File: config.mk
export PLATFORM = ihp-sg13g2
export DESIGN_NAME = sseg_scan_driver
export DESIGN_NICKNAME = d
export VERILOG_FILES = /design/src/rtl/sseg_scan_driver.sv
export SDC_FILE = /design/constraint.sdc
export NUM_CORES = 1
export LEC_CHECK = 0
export BUFFER_PORTS_ARGS = -buffer_cell sg13g2_buf_2
export CELL_PAD_IN_SITES_DETAIL_PLACEMENT = 0
export CELL_PAD_IN_SITES_GLOBAL_PLACEMENT = 1
export CORE_ASPECT_RATIO = 2
export CORE_MARGIN = 20
export CORE_UTILIZATION = 44
export CTS_CLUSTER_SIZE = 8
export DETAILED_ROUTE_END_ITERATION = 16
export PLACE_DENSITY = 0.88
export SLEW_MARGIN = 10
export SYNTH_ARGS = -nofsm -noshare
export SYNTH_HDL_FRONTEND = slang
export SYNTH_SLANG_ARGS = --single-unit
File: constraint.sdc
create_clock -name clk -period 1.4 [get_ports clk]
set_clock_uncertainty 0.05 [all_clocks]
set_input_delay 0.28 -clock clk [delete_from_list [all_inputs] [get_ports clk]]
set_output_delay 0.28 -clock clk [all_outputs]
set_load 0.005 [all_outputs]
File: src/rtl/sseg_scan_driver.sv
// Scanning driver for a 4-digit multiplexed seven-segment display (hex digits, frame-buffered).
// Optional leading-zero suppression is enabled by defining SSEG_LZ_BLANK_EN.
module sseg_scan_driver #(
    parameter int DIGIT_TICKS = 100000,
    parameter int GUARD_TICKS = 2000
) (
    input  logic        clk,
    input  logic        rst_n,
    input  logic [15:0] value,
    input  logic        load,
    input  logic [3:0]  dp_in,
    input  logic [3:0]  blank_in,
    output logic [6:0]  seg,
    output logic        dp,
    output logic [3:0]  an
);
    localparam int CW = (DIGIT_TICKS > 2) ? $clog2(DIGIT_TICKS) : 1;
    localparam logic [CW-1:0] LAST  = CW'(DIGIT_TICKS - 1);
    localparam logic [CW-1:0] GUARD = CW'(GUARD_TICKS);

    logic          run;
    logic [CW-1:0] cnt;
    logic [1:0]    idx;
    logic [15:0]   pend_val, disp_val;
    logic [3:0]    pend_dp, disp_dp, pend_blank, disp_blank;
    logic [3:0]    nib;
    logic [6:0]    seg_hex;
    logic [3:0]    lz;
    logic          last_tick, frame_end, dark;

    assign last_tick = (cnt == LAST);
    assign frame_end = run && last_tick && (idx == 2'd3);
    assign nib       = disp_val[{idx, 2'b00} +: 4];
    assign dark      = disp_blank[idx] | lz[idx];

`ifdef SSEG_LZ_BLANK_EN
    logic z3, z2, z1;
    assign z3 = (disp_val[15:12] == 4'h0);
    assign z2 = (disp_val[11:8]  == 4'h0);
    assign z1 = (disp_val[7:4]   == 4'h0);
    assign lz = {z3, z3 & z2, z3 & z2 & z1, 1'b0};
`else
    assign lz = 4'b0000;
`endif

    always_comb begin
        seg_hex = 7'b1111111;
        case (nib)
            4'h0: seg_hex = 7'b1000000;
            4'h1: seg_hex = 7'b1111001;
            4'h2: seg_hex = 7'b0100100;
            4'h3: seg_hex = 7'b0110000;
            4'h4: seg_hex = 7'b0011001;
            4'h5: seg_hex = 7'b0010010;
            4'h6: seg_hex = 7'b0000010;
            4'h7: seg_hex = 7'b1111000;
            4'h8: seg_hex = 7'b0000000;
            4'h9: seg_hex = 7'b0010000;
            4'hA: seg_hex = 7'b0001000;
            4'hB: seg_hex = 7'b0000011;
            4'hC: seg_hex = 7'b1000110;
            4'hD: seg_hex = 7'b0100001;
            4'hE: seg_hex = 7'b0000110;
            default: seg_hex = 7'b0001110;
        endcase
    end

    // run gates the first edge after reset so that edge lands on slot 0, cycle 0
    always_ff @(posedge clk or negedge rst_n) begin
        if (!rst_n) begin
            run <= 1'b0;
            cnt <= '0;
            idx <= 2'd0;
        end else begin
            run <= 1'b1;
            if (run) begin
                if (last_tick) begin
                    cnt <= '0;
                    idx <= idx + 2'd1;
                end else begin
                    cnt <= cnt + 1'b1;
                end
            end
        end
    end

    // A load coinciding with the frame boundary bypasses pending straight to display
    always_ff @(posedge clk or negedge rst_n) begin
        if (!rst_n) begin
            pend_val   <= '0;
            pend_dp    <= '0;
            pend_blank <= '0;
            disp_val   <= '0;
            disp_dp    <= '0;
            disp_blank <= '0;
        end else begin
            if (load) begin
                pend_val   <= value;
                pend_dp    <= dp_in;
                pend_blank <= blank_in;
            end
            if (frame_end) begin
                disp_val   <= load ? value    : pend_val;
                disp_dp    <= load ? dp_in    : pend_dp;
                disp_blank <= load ? blank_in : pend_blank;
            end
        end
    end

    always_ff @(posedge clk or negedge rst_n) begin
        if (!rst_n) begin
            an  <= 4'b1111;
            seg <= 7'b1111111;
            dp  <= 1'b1;
        end else if (!run || cnt < GUARD) begin
            an  <= 4'b1111;
            seg <= 7'b1111111;
            dp  <= 1'b1;
        end else begin
            an  <= ~(4'b0001 << idx);
            seg <= dark ? 7'b1111111 : seg_hex;
            dp  <= disp_blank[idx] | ~disp_dp[idx];
        end
    end
endmodule

### After elaboration in Yosys (flattened, before gate mapping)

Memory sizes are Yosys's and may differ from the RTL's.
Index checks and enable logic that the tools add are counted.

* reductions and logical operators: 5
* add/sub/neg operators: 2
* order comparisons: 2
* equal/unequal tests: 2
* shifts and indexed selects: 2
* bitwise logic cells: 4
* multiplexer cells: 14

Operator list (count)
* 17-bit by 1-bit adder with 17-bit output, second input constant: 1
* 17-bit equality test, second input constant: 1
* 17-bit by 11-bit less-than comparator with 1-bit output, second input constant: 1
* 17-bit two-way mux: 1
* 16-bit two-way mux: 1
* 16-bit by 5-bit variable part select with 4-bit output: 1
* 7-bit two-way mux: 2
* 4-bit two-way mux: 3
* 1-bit binary-select mux with 2-bit select: 3
* 1-bit two-way mux: 4
* 4-bit inverter: 1
* 1-bit by 2-bit left shift with 4-bit output, first input constant: 1
* 2-bit by 3-bit less-than comparator with 1-bit output, second input constant: 1
* 2-bit by 1-bit adder with 2-bit output, second input constant: 1
* 2-bit equality test, second input constant: 1
* 1-bit logical AND: 2
* 1-bit OR: 2
* 2-bit AND reduction: 1
* 1-bit zero test: 1
* 1-bit logical OR: 1
* 1-bit inverter: 1

* memories: 1
* bits in registers: 80
* word-level logic and storage cells: 44
* ROM bits: 112

Memory list
* (name not given): depth 16, bits a word 7, rd ports 1, clocked after memory_dff 0, wr ports 0, RTL line 48 `case (nib)`

### Logic depth before layout (Yosys ltp)

Gate-level depths: netlist of run 1.

* depth in word-level cells: 5
* mapped depth: 7
* depth with buffers taken out: 5

### Worst setup path after synthesis of run 1

No wires, ideal clock.

* path type: register -> register
* start point: reg run
* end point: reg disp_blank[3]
* required time: 1.232 ns
* buffers on the path: 2
* setup time: 0.118 ns
* cell stages (with the launch flop): 8
* period minus slack after synthesis: 1.360 ns
* arrival: 1.192 ns
* path slack: 0.040 ns
* cell sequence: dfrbpq_1 > and4_1 > nand3_1 > nor4_2 > nand2b_2 > buf_8 > buf_16 > mux2_1

* cells in the longest elaborated chain, start to end: 2

Ends and longest elaborated chain
* start: declaration: RTL line 21 `logic run;`
* start signal: assignment: RTL line 71 `run <= 1'b0;`
* start signal: assignment: RTL line 75 `run <= 1'b1;`
* 1-bit logical AND (2 in a row): RTL line 32 `assign frame_end = run && last_tick && (idx == 2'd3);`
* end signal: assignment: RTL line 105 `disp_blank <= load ? blank_in : pend_blank;`
* end: declaration: RTL line 25 `logic [3:0] pend_dp, disp_dp, pend_blank, disp_blank;`

No other way between the ends.
A chain may end at the register's enable or synchronous reset.

### Final worst setup path of run 1

* start point: reg cnt[0]
* end point: reg disp_val[0]

* cells in the longest elaborated chain, start to end: 3

Ends and longest elaborated chain
* start: declaration: RTL line 22 `logic [CW-1:0] cnt;`
* start signal: assignment: RTL line 81 `cnt <= cnt + 1'b1;`
* 17-bit equality test: RTL line 31 `assign last_tick = (cnt == LAST);`
* 1-bit logical AND (2 in a row): RTL line 32
* end signal: assignment: RTL line 103 `disp_val <= load ? value : pend_val;`
* end: declaration: RTL line 24 `logic [15:0] pend_val, disp_val;`

No other way between the ends.

==> reports/metrics.cfg, run 1 <==
[sta]
relSlewSlack_pct=89.77
tns_ps=0
drv_fanout=1
setup_viol=0
fin_crit_ps=1307
worst_slack_ps=92.89
clock.fmax_mhz=765.0
hold_viol_final=0
tightest_slew_ps=256.5
slew_violations=0
rsz0062_at_grt=false
period_share_pct=93.36

[pwr]
peakVddDrop_v=0.007314
power.density_mw_per_mm2=807.3
power.leakage_nw=464.3

[floorplanning]
initial_core_util_pct=44.99
num_tap_cells=0
dieArea_mm2=0.02614
rows=44
die_y_um=209.5
pin_count=39
coreArea_mm2=0.01405
chipWidth_um=124.8

[synthesis]
avgSynthCellArea_um2=24.41
yosysWarnings=1
ys_ff_latch=80
netlist_instances=259
synth_ff_type=dfrbpq_1
yosysSeqAreaShare_pct=62.00
yosys.cell_types.count=31
synth_area_mm2=0.006321
syn_nets=286

[placed_design]
port-buffer-count=38
dp_hpwl_mm=7.440
numPlacedInstances=324
gp_congestion=0.4888
pre_cts_ws_ps=55.23

[clock_tree]
tritoncts=done
clk_pin_slew_worst_paths_ps=30
h-tree-depth=4
cts.sinks=80
insertion_delay_ps=290
cts_root_buf=buf_8
cts_buffers=17
clockBufferDepth=2

[layout]
drive_above_1_share_pct=19.30
fin_util_pct=53.69
final_cell_mix=dfrbpq_1 (80), mux2_1 (44), buf_2 (41)
fill_cells=725
final_cells=342
final_common_cell=dfrbpq_1
area_delta_synth_final_pct=19.35
nets=371
antenna_cells=0

[routing]
post_drt_wl_per_cell_um=28.17
drt-initial-drc-count=100
final_antenna_net_count=0
firstDrtPassIters=4
vias_per_cell=6.234
wl_mm=9.633
drc=0
vias=2132

[critical_path]
crit_fanout=6
worstReg2RegStart=cnt[0]
end_kind=register
crit_path_start=cnt[0]
reg2reg_slack_ps=90
r2r_cells=6
reg2reg_to=disp_val[0]
arrival_ps=1430
endpoint=disp_val[0]
start_kind=register
crit_type=reg -> reg
cp.required_ps=1520

[grt]
grt_overflow=0
grt_pass1_vias=2284
antenna_found_initial=0
grt.total_usage_pct=5.369
grt_start_max_net_pins=17
grt_pass1_wl_mm=15.08

[status]
failed_checks=max-fanout violations
outcome=finished with violations

[flow_run]
drv_cap=0

[worst_hold_path]
hold_class=in -> reg

-- cell families (layout without fill, tap and decap cells) --
logic type      count (synthesis)  count (layout)  synth area share [%]
compound gates                 15              15                 2.669
xor+xnor                       19              19                 4.363
buf+inv                        28             111                 4.162
flops                          80              80                 62.00
mux                            54              54                 17.51
other cells                     1               1                0.1148
simple gates                   62              62                 9.185
-- routing by layer --
metal / vias to the layer above / global-route usage [%] / wire, um
Metal4: 0 / 0 / 126
Metal5: - / 0 / 0
Metal2: 949 / 15.36 / 6006
Metal3: 35 / 7.120 / 3500
Metal1: 1148 / - / -
-- final cells by class --
type / count / area [um^2] / area share [%]
timing repair buffer: 75 / 633.2 / 8.393
inverter: 19 / 103.4 / 1.371
sequential: 80 / 3919 / 51.95
tie: 1 / 7.258 / 0.09620
clock buffer: 17 / 749.3 / 9.933
multi-input combinational: 150 / 2132 / 28.26
-- worst min path at each step --
stage | to | cells after the start | startpoint | slack (ps)
after floorplan | cnt[8] | 1 | cnt[8] | 220
after global placement | cnt[8] | 1 | cnt[8] | 230
after detailed placement | cnt[8] | 1 | cnt[8] | 230
after CTS | pend_dp[2] | 2 | dp_in[2] | 130
after global routing | pend_dp[2] | 2 | dp_in[2] | 130
final | pend_dp[2] | 2 | dp_in[2] | 150
-- cell usage after synthesis, types with 2 or more instances --
| cell type | count | share of area [%] |
|---|---|---|
| nand2b_1 | 3 | 0.43 |
| nor2_1 | 9 | 1.0 |
| xnor2_1 | 12 | 2.8 |
| and3_1 | 2 | 0.40 |
| xor2_1 | 7 | 1.6 |
| buf_16 | 2 | 1.4 |
| nand3b_1 | 2 | 0.40 |
| inv_1 | 19 | 1.6 |
| and2_1 | 2 | 0.29 |
| mux2_2 | 4 | 1.3 |
| nor2b_1 | 5 | 0.72 |
| or2_1 | 2 | 0.29 |
| nor3_1 | 10 | 1.4 |
| nand3_1 | 4 | 0.57 |
| dfrbpq_1 | 80 | 62 |
| a21oi_1 | 2 | 0.29 |
| nand2_1 | 13 | 1.5 |
| buf_1 | 5 | 0.57 |
| nand4_1 | 4 | 0.69 |
| or3_1 | 2 | 0.40 |
| o21ai_1 | 7 | 1.0 |
| a221oi_1 | 6 | 1.4 |
| mux2_1 | 44 | 13 |
| mux4_1 | 6 | 3.6 |
-- power by group --
group	internal, mW	switching (mW)	total (mW)
logic	0.154	0.129	0.283
registers	3.32	0.0929	3.41
clock network	1.71	0.690	2.40
-- critical path, cell delays in order (launching register included) --
cell and delay (ps):
dfrbpq_1 230, and4_1 190, nand3_1 110, nor4_2 180
nand2b_2 130, buf_2 150, mux2_2 150
-- metrics by stage --
step / power [mW] / hold WS [ps] / cell area [um^2]
after detailed placement: 3.717 / 231.5 / 6775
after floorplan: 3.588 / 215.0 / 6321
after CTS: 6.127 / 129.2 / 7524
after global routing: 6.253 / 126.3 / 7544
after global placement: 3.700 / 231.7 / 6775
final: 6.090 / 148.3 / 7544
-- what timing repair did --
item | CTS | global route
gates resized for setup | 0 | 3
endpoints found under the hold margin | 0 | 0
setup endpoints to repair | 0 | 17
setup buffers | 0 | 1
hold buffers | 0 | 0
-- state kept, by name (all words and copies together) (netlist names) --
| name | flops |
|---|---|
| an | 4 |
| cnt | 17 |
| disp_blank | 4 |
| disp_dp | 4 |
| disp_val | 16 |
| dp | 1 |
| idx | 2 |
| pend_blank | 4 |
| pend_dp | 4 |
| pend_val | 16 |
| run | 1 |
| seg | 7 |
Power figures use the tool's default switching activity.
==> run 2: changes to the inputs <==
--- a/config.mk
+++ b/config.mk
@@ -5,12 +5,13 @@
 export SDC_FILE = /design/constraint.sdc
 export NUM_CORES = 1
 export LEC_CHECK = 0
+export ABC_AREA = 1
 export BUFFER_PORTS_ARGS = -buffer_cell sg13g2_buf_2
 export CELL_PAD_IN_SITES_DETAIL_PLACEMENT = 0
 export CELL_PAD_IN_SITES_GLOBAL_PLACEMENT = 1
 export CORE_ASPECT_RATIO = 2
 export CORE_MARGIN = 20
-export CORE_UTILIZATION = 44
+export CORE_UTILIZATION = 42
 export CTS_CLUSTER_SIZE = 8
 export DETAILED_ROUTE_END_ITERATION = 16
 export PLACE_DENSITY = 0.88
==> reports/metrics.cfg, run 2 <==
[synthesis]
yosysSeqAreaShare_pct=59.26
synth_comb_area_leader=simple AND/OR/NAND/NOR gates
ys_top_cells_by_count=nand2_1 (97), dfrbpq_1 (80), nand3_1 (47)
yosys-mux-area-fraction_pct=6.584
synth_xor_area_share_pct=1.975
netlist_instances=387
synth_most_common_cell=nand2_1
synth_top_area_share_pct=59.26
syn_nets=414
synth.area.top_cells=dfrbpq_1 (59%), nand2_1 (11%), mux2_1 (6.6%), nand3_1 (6.4%), nor2_1 (4.4%)
synth_top_area_cell=dfrbpq_1
synth-simple-area-share_pct=25.32
yosys.cell_types.count=21
synth_area_mm2=0.006613
yosysWarnings=1
avgSynthCellArea_um2=17.09
ys_ff_latch=80
synth-compound-area-share_pct=2.386
synth_ff_type=dfrbpq_1

[routing]
drc=0
metal3_length_mm=4.223
post_drt_wl_per_cell_um=22.91
vias_per_cell=5.748
top_layer_used=Metal4
drt-metal2-wl_mm=6.347
wl_metal4_um=336
final_antenna_net_count=0
drt-initial-drc-count=100
wl_mm=10.91
vias=2736
firstDrtPassIters=4

[clock_tree]
cts_buffers=17
tritoncts=done
insertion_delay_ps=290
cts_root_buf=buf_8
h-tree-depth=4
ctsHoldBuffers=0
clockBufferDepth=2
clk_pin_slew_worst_paths_ps=30
cts.sinks=80

[sta]
tightest_slew_ps=352.8
clock.fmax_mhz=778.4
setup_viol=0
period_share_pct=91.76
slew_violations=0
relSlewSlack_pct=85.93
fin_crit_ps=1285
hold_viol_final=0
whs_ps=148.8
worst_slack_ps=115.3
drv_fanout=1

[grt]
grt_pass1_wl_mm=17.69
grt_overflow=0
grt_start_max_net_pins=17
antenna_found_initial=0
grt.total_usage_pct=5.766
grt_pass1_vias=2837

[layout]
nets=505
largestRegisters=cnt (17), disp_val (16), pend_val (16)
drive_above_1_share_pct=15.34
area_delta_synth_final_pct=20.77
fin_util_pct=52.01
antenna_cells=0
largest_reg_flops=17
final_common_cell=nand2_1
fill_cells=871
final_cell_mix=nand2_1 (96), dfrbpq_1 (80), nand3_1 (47)
regMostFlops=cnt

[critical_path]
arrival_ps=1400
crit_fanout=8
crit_type=reg -> reg
end_kind=register
start_kind=register
reg2reg_slack_ps=120
cp.required_ps=1520

[floorplanning]
chipWidth_um=128.7
pin_count=39
die_y_um=217.5
initial_core_util_pct=43.06
dieArea_mm2=0.02799
rows=46
coreArea_mm2=0.01536
num_tap_cells=0

[placed_design]
gp_congestion=0.5008
dp_hpwl_mm=8.414
pre_cts_ws_ps=110.1
port-buffer-count=38

[flow_run]
drv_cap=0

[pwr]
power.density_mw_per_mm2=736.2
power.leakage_nw=509.7
peakVddDrop_v=0.009201

[status]
outcome=finished with violations
failed_checks=max-fanout violations

[worst_hold_path]
hold_class=in -> reg

[run 2: logic make-up after synthesis]
kind of cell,count (synthesis)
and+or+nand+nor,211
DFF,80
buffers and inverters,45
muxes,24
AOI/OAI and AO/OA,17
xor gates and xnor gates,9
other,1
[run 2: path summary, 6_finish.rpt]
check	startpoint	end	depth (start not counted)
setup reg to reg	idx[0]	seg[0]	9
setup / recovery	idx[0]	seg[0]	9
hold reg to reg	disp_dp[1]	disp_dp[1]	2
min in group asynchronous	rst_n	cnt[14]	2
hold / removal	value[1]	pend_val[1]	2
max in group asynchronous	rst_n	seg[4]	3
[run 2: power breakdown]
group	internal, mW	switching (mW)
Sequential	3.19	0.0672
Combinational	0.133	0.102
Clock	1.71	0.686
[run 2: layer usage]
| layer | vias to the layer above | GRT usage [%] |
|---|---|---|
| Metal2 | 1206 | 15.83 |
| Metal3 | 38 | 7.900 |
| Metal4 | 0 | 0.1137 |
| Metal1 | 1492 | - |
| Metal5 | - | 0 |
[run 2: cell type report]
type / count / area (um^2) / area share (%)
inverter: 32 / 174.2 / 2.181
timing repair buffer: 85 / 723.9 / 9.064
tie: 1 / 7.258 / 0.09087
clock buffer: 17 / 749.3 / 9.382
multi-input combinational: 261 / 2413 / 30.21
sequential: 80 / 3919 / 49.07
[run 2: what timing repair did]
| item | CTS | global route |
|---|---|---|
| setup buffers | 0 | 5 |
| setup endpoints to repair | 0 | 22 |
| gates resized for setup | 0 | 9 |
[run 2: through the flow]
| step | instance area, um^2 | cells | TNS [ps] | power [mW] |
|---|---|---|---|---|
| finish | 7987 | 476 | 0 | 5.880 |
| global route | 7987 | 476 | -3.733 | 6.045 |
| CTS | 7914 | 471 | 0 | 5.933 |
| detailed placement | 7165 | 454 | 0 | 3.514 |
| global placement | 7165 | 454 | 0 | 3.505 |
| floorplan | 6613 | 387 | 0 | 3.410 |
[run 2: critical path, stage by stage, from the launching register on]
cell and delay [ps]:
dfrbpq_1 220, nor2_1 310, nand2_1 110, nand2_1 60, nor2_2 70, buf_1 100
nand2_1 40, nand2_1 60, nor2_1 90, nor2_1 50
==> run 3: changes to the inputs <==
--- a/config.mk
+++ b/config.mk
@@ -11,10 +11,10 @@
 export CELL_PAD_IN_SITES_GLOBAL_PLACEMENT = 1
 export CORE_ASPECT_RATIO = 2
 export CORE_MARGIN = 20
-export CORE_UTILIZATION = 42
+export CORE_UTILIZATION = 50
 export CTS_CLUSTER_SIZE = 8
 export DETAILED_ROUTE_END_ITERATION = 16
-export PLACE_DENSITY = 0.88
+export PLACE_DENSITY = 0.95
 export SLEW_MARGIN = 10
 export SYNTH_ARGS = -nofsm -noshare
 export SYNTH_HDL_FRONTEND = slang
==> constraint.sdc (replaced) <==
create_clock -name clk -period 1.6 [get_ports clk]
set_clock_uncertainty 0.05 [all_clocks]
set_input_delay 0.32 -clock clk [delete_from_list [all_inputs] [get_ports clk]]
set_output_delay 0.32 -clock clk [all_outputs]
set_load 0.005 [all_outputs]
==> reports/metrics.cfg, run 3 (synthesis results as in run 2) <==
[routing]
drt-initial-drc-count=135
drt-metal2-wl_mm=6.590
firstDrtPassIters=4
post_drt_wl_per_cell_um=22.65
vias_per_cell=5.738
wl_mm=10.65
final_antenna_net_count=0
vias=2697
wl_metal4_um=350
drc=0
metal3_length_mm=3.705

[placed_design]
postPlaceCellArea_mm2=0.007151
port-buffer-count=38
dp_hpwl_mm=8.483
gp_congestion=0.4960

[sta]
rsz0062_at_grt=false
tns_ps=0
fin_crit_ps=1349
whs_ps=184.3
relSlewSlack_pct=88.71
slew_violations=0
drv_fanout=1
hold_viol_final=0
setup_viol=0
tightest_slew_ps=283.0
clock.fmax_mhz=741.4
period_share_pct=84.30

[critical_path]
cp.required_ps=1730
reg2reg_slack_ps=250
cpLargestDelayFamily=simple AND/OR/NAND/NOR gates
reg2reg_to=seg[1]
end_kind=register
crit_type=reg -> reg
start_kind=register
r2r_cells=9
cp_slowest_cell=dfrbpq_1
crit_fanout=8
worstPathCellList=buf_1, buf_1, nand3_1, nand2_1, nor2_1, nor2_1, inv_1, o21ai_1, nor2_1
worstReg2RegStart=idx[0]
path_common_cell=nor2_1
arrival_ps=1480
critical-path-max-stage-delay_ps=240
path_buf_inv=3

[floorplanning]
initial_core_util_pct=51.35
rows=42
pin_count=39
chipWidth_um=121.3
die_y_um=202.6
num_tap_cells=0
coreArea_mm2=0.01288
dieArea_mm2=0.02459

[grt]
grt_overflow=0
grt_pass1_vias=2689
grt_pass1_wl_mm=17.09
grt.total_usage_pct=6.407
antenna_found_initial=0
grt_start_max_net_pins=17

[status]
outcome=finished with violations
failed_checks=max-fanout violations

[layout]
final_cell_mix=nand2_1 (97), dfrbpq_1 (80), nand3_1 (47)
fin_util_pct=61.34
antenna_cells=0
largest_reg_flops=17
fill_cells=652
largestRegisters=cnt (17), disp_val (16), pend_val (16)
regMostFlops=cnt
final_common_cell=nand2_1
drive_above_1_share_pct=13.83
nets=499
postLayoutCellArea_mm2=0.007900
area_delta_synth_final_pct=19.45

[flow_run]
drv_cap=0

[clock_tree]
clockBufferDepth=2
cts_buffers=17
ctsHoldBuffers=0
cts_setup_buffers=0
insertion_delay_ps=290
cts-resized-gates=0
cts_root_buf=buf_8
h-tree-depth=4
clk_pin_slew_worst_paths_ps=30
cts.sinks=80
tritoncts=done

[worst_hold_path]
holdPathEnd=pend_dp[2]
hp-start=dp_in[2]
hold_class=in -> reg
whs_path_depth=2

[pwr]
peakVddDrop_v=0.01225
power.leakage_nw=365.8
power.density_mw_per_mm2=652.9

run 3: cell types whose count changed in the layout (fill, tap and decap cells not counted), sizes merged:
cell / before / now
buf: 102 / 96
run 3: worst max-delay path by stage:
stage / slack (ps) / endpoint / from / cells past startpoint
2_1_floorplan: 430 / disp_val[2] / run / 8
6_report: 250 / seg[1] / idx[0] / 9
3_3_place_gp: 310 / disp_val[4] / cnt[9] / 8
3_5_place_dp: 270 / seg[1] / idx[0] / 9
5_1_grt: 120 / seg[3] / idx[1] / 9
4_1_cts: 240 / disp_val[4] / cnt[9] / 8
run 3: worst register-to-register path: stages, from the launching register on:
cell	delay, ps
dfrbpq_1	240
buf_1	190
buf_1	120
nand3_1	100
nand2_1	80
nor2_1	90
nor2_1	110
inv_1	60
o21ai_1	130
nor2_1	60
run 3: area by class of cell:
| class | count | area, um^2 | share of cell area, % |
|---|---|---|---|
| multi-input combinational | 261 | 2399 | 30.36 |
| tie | 1 | 7.258 | 0.09187 |
| clock buffer | 17 | 749.3 | 9.486 |
| sequential | 80 | 3919 | 49.61 |
| inverter | 32 | 174.2 | 2.205 |
| timing repair buffer | 79 | 651.4 | 8.245 |
run 3: per-layer routing:
layer | global-route usage (%) | vias up | part of all wire, %
Metal5 | 0 | - | 0
Metal2 | 18.35 | 1171 | 62
Metal1 | - | 1480 | -
Metal3 | 8.106 | 46 | 35
Metal4 | 0.2047 | 0 | 3.3
run 3: power breakdown:
group / switching [mW] / internal (mW)
sequential: 0.0617 / 2.79
combinational: 0.0967 / 0.115
clock: 0.603 / 1.49
total: 0.761 / 4.40
run 3: per-stage QoR:
step / std cells / setup slack [ps] / power [mW]
5_1_grt: 470 / 115.3 / 5.289
2_1_floorplan: 387 / 430.2 / 2.983
3_5_place_dp: 453 / 269.8 / 3.079
4_1_cts: 470 / 241.3 / 5.199
3_3_place_gp: 453 / 306.1 / 3.062
6_report: 470 / 251.2 / 5.158
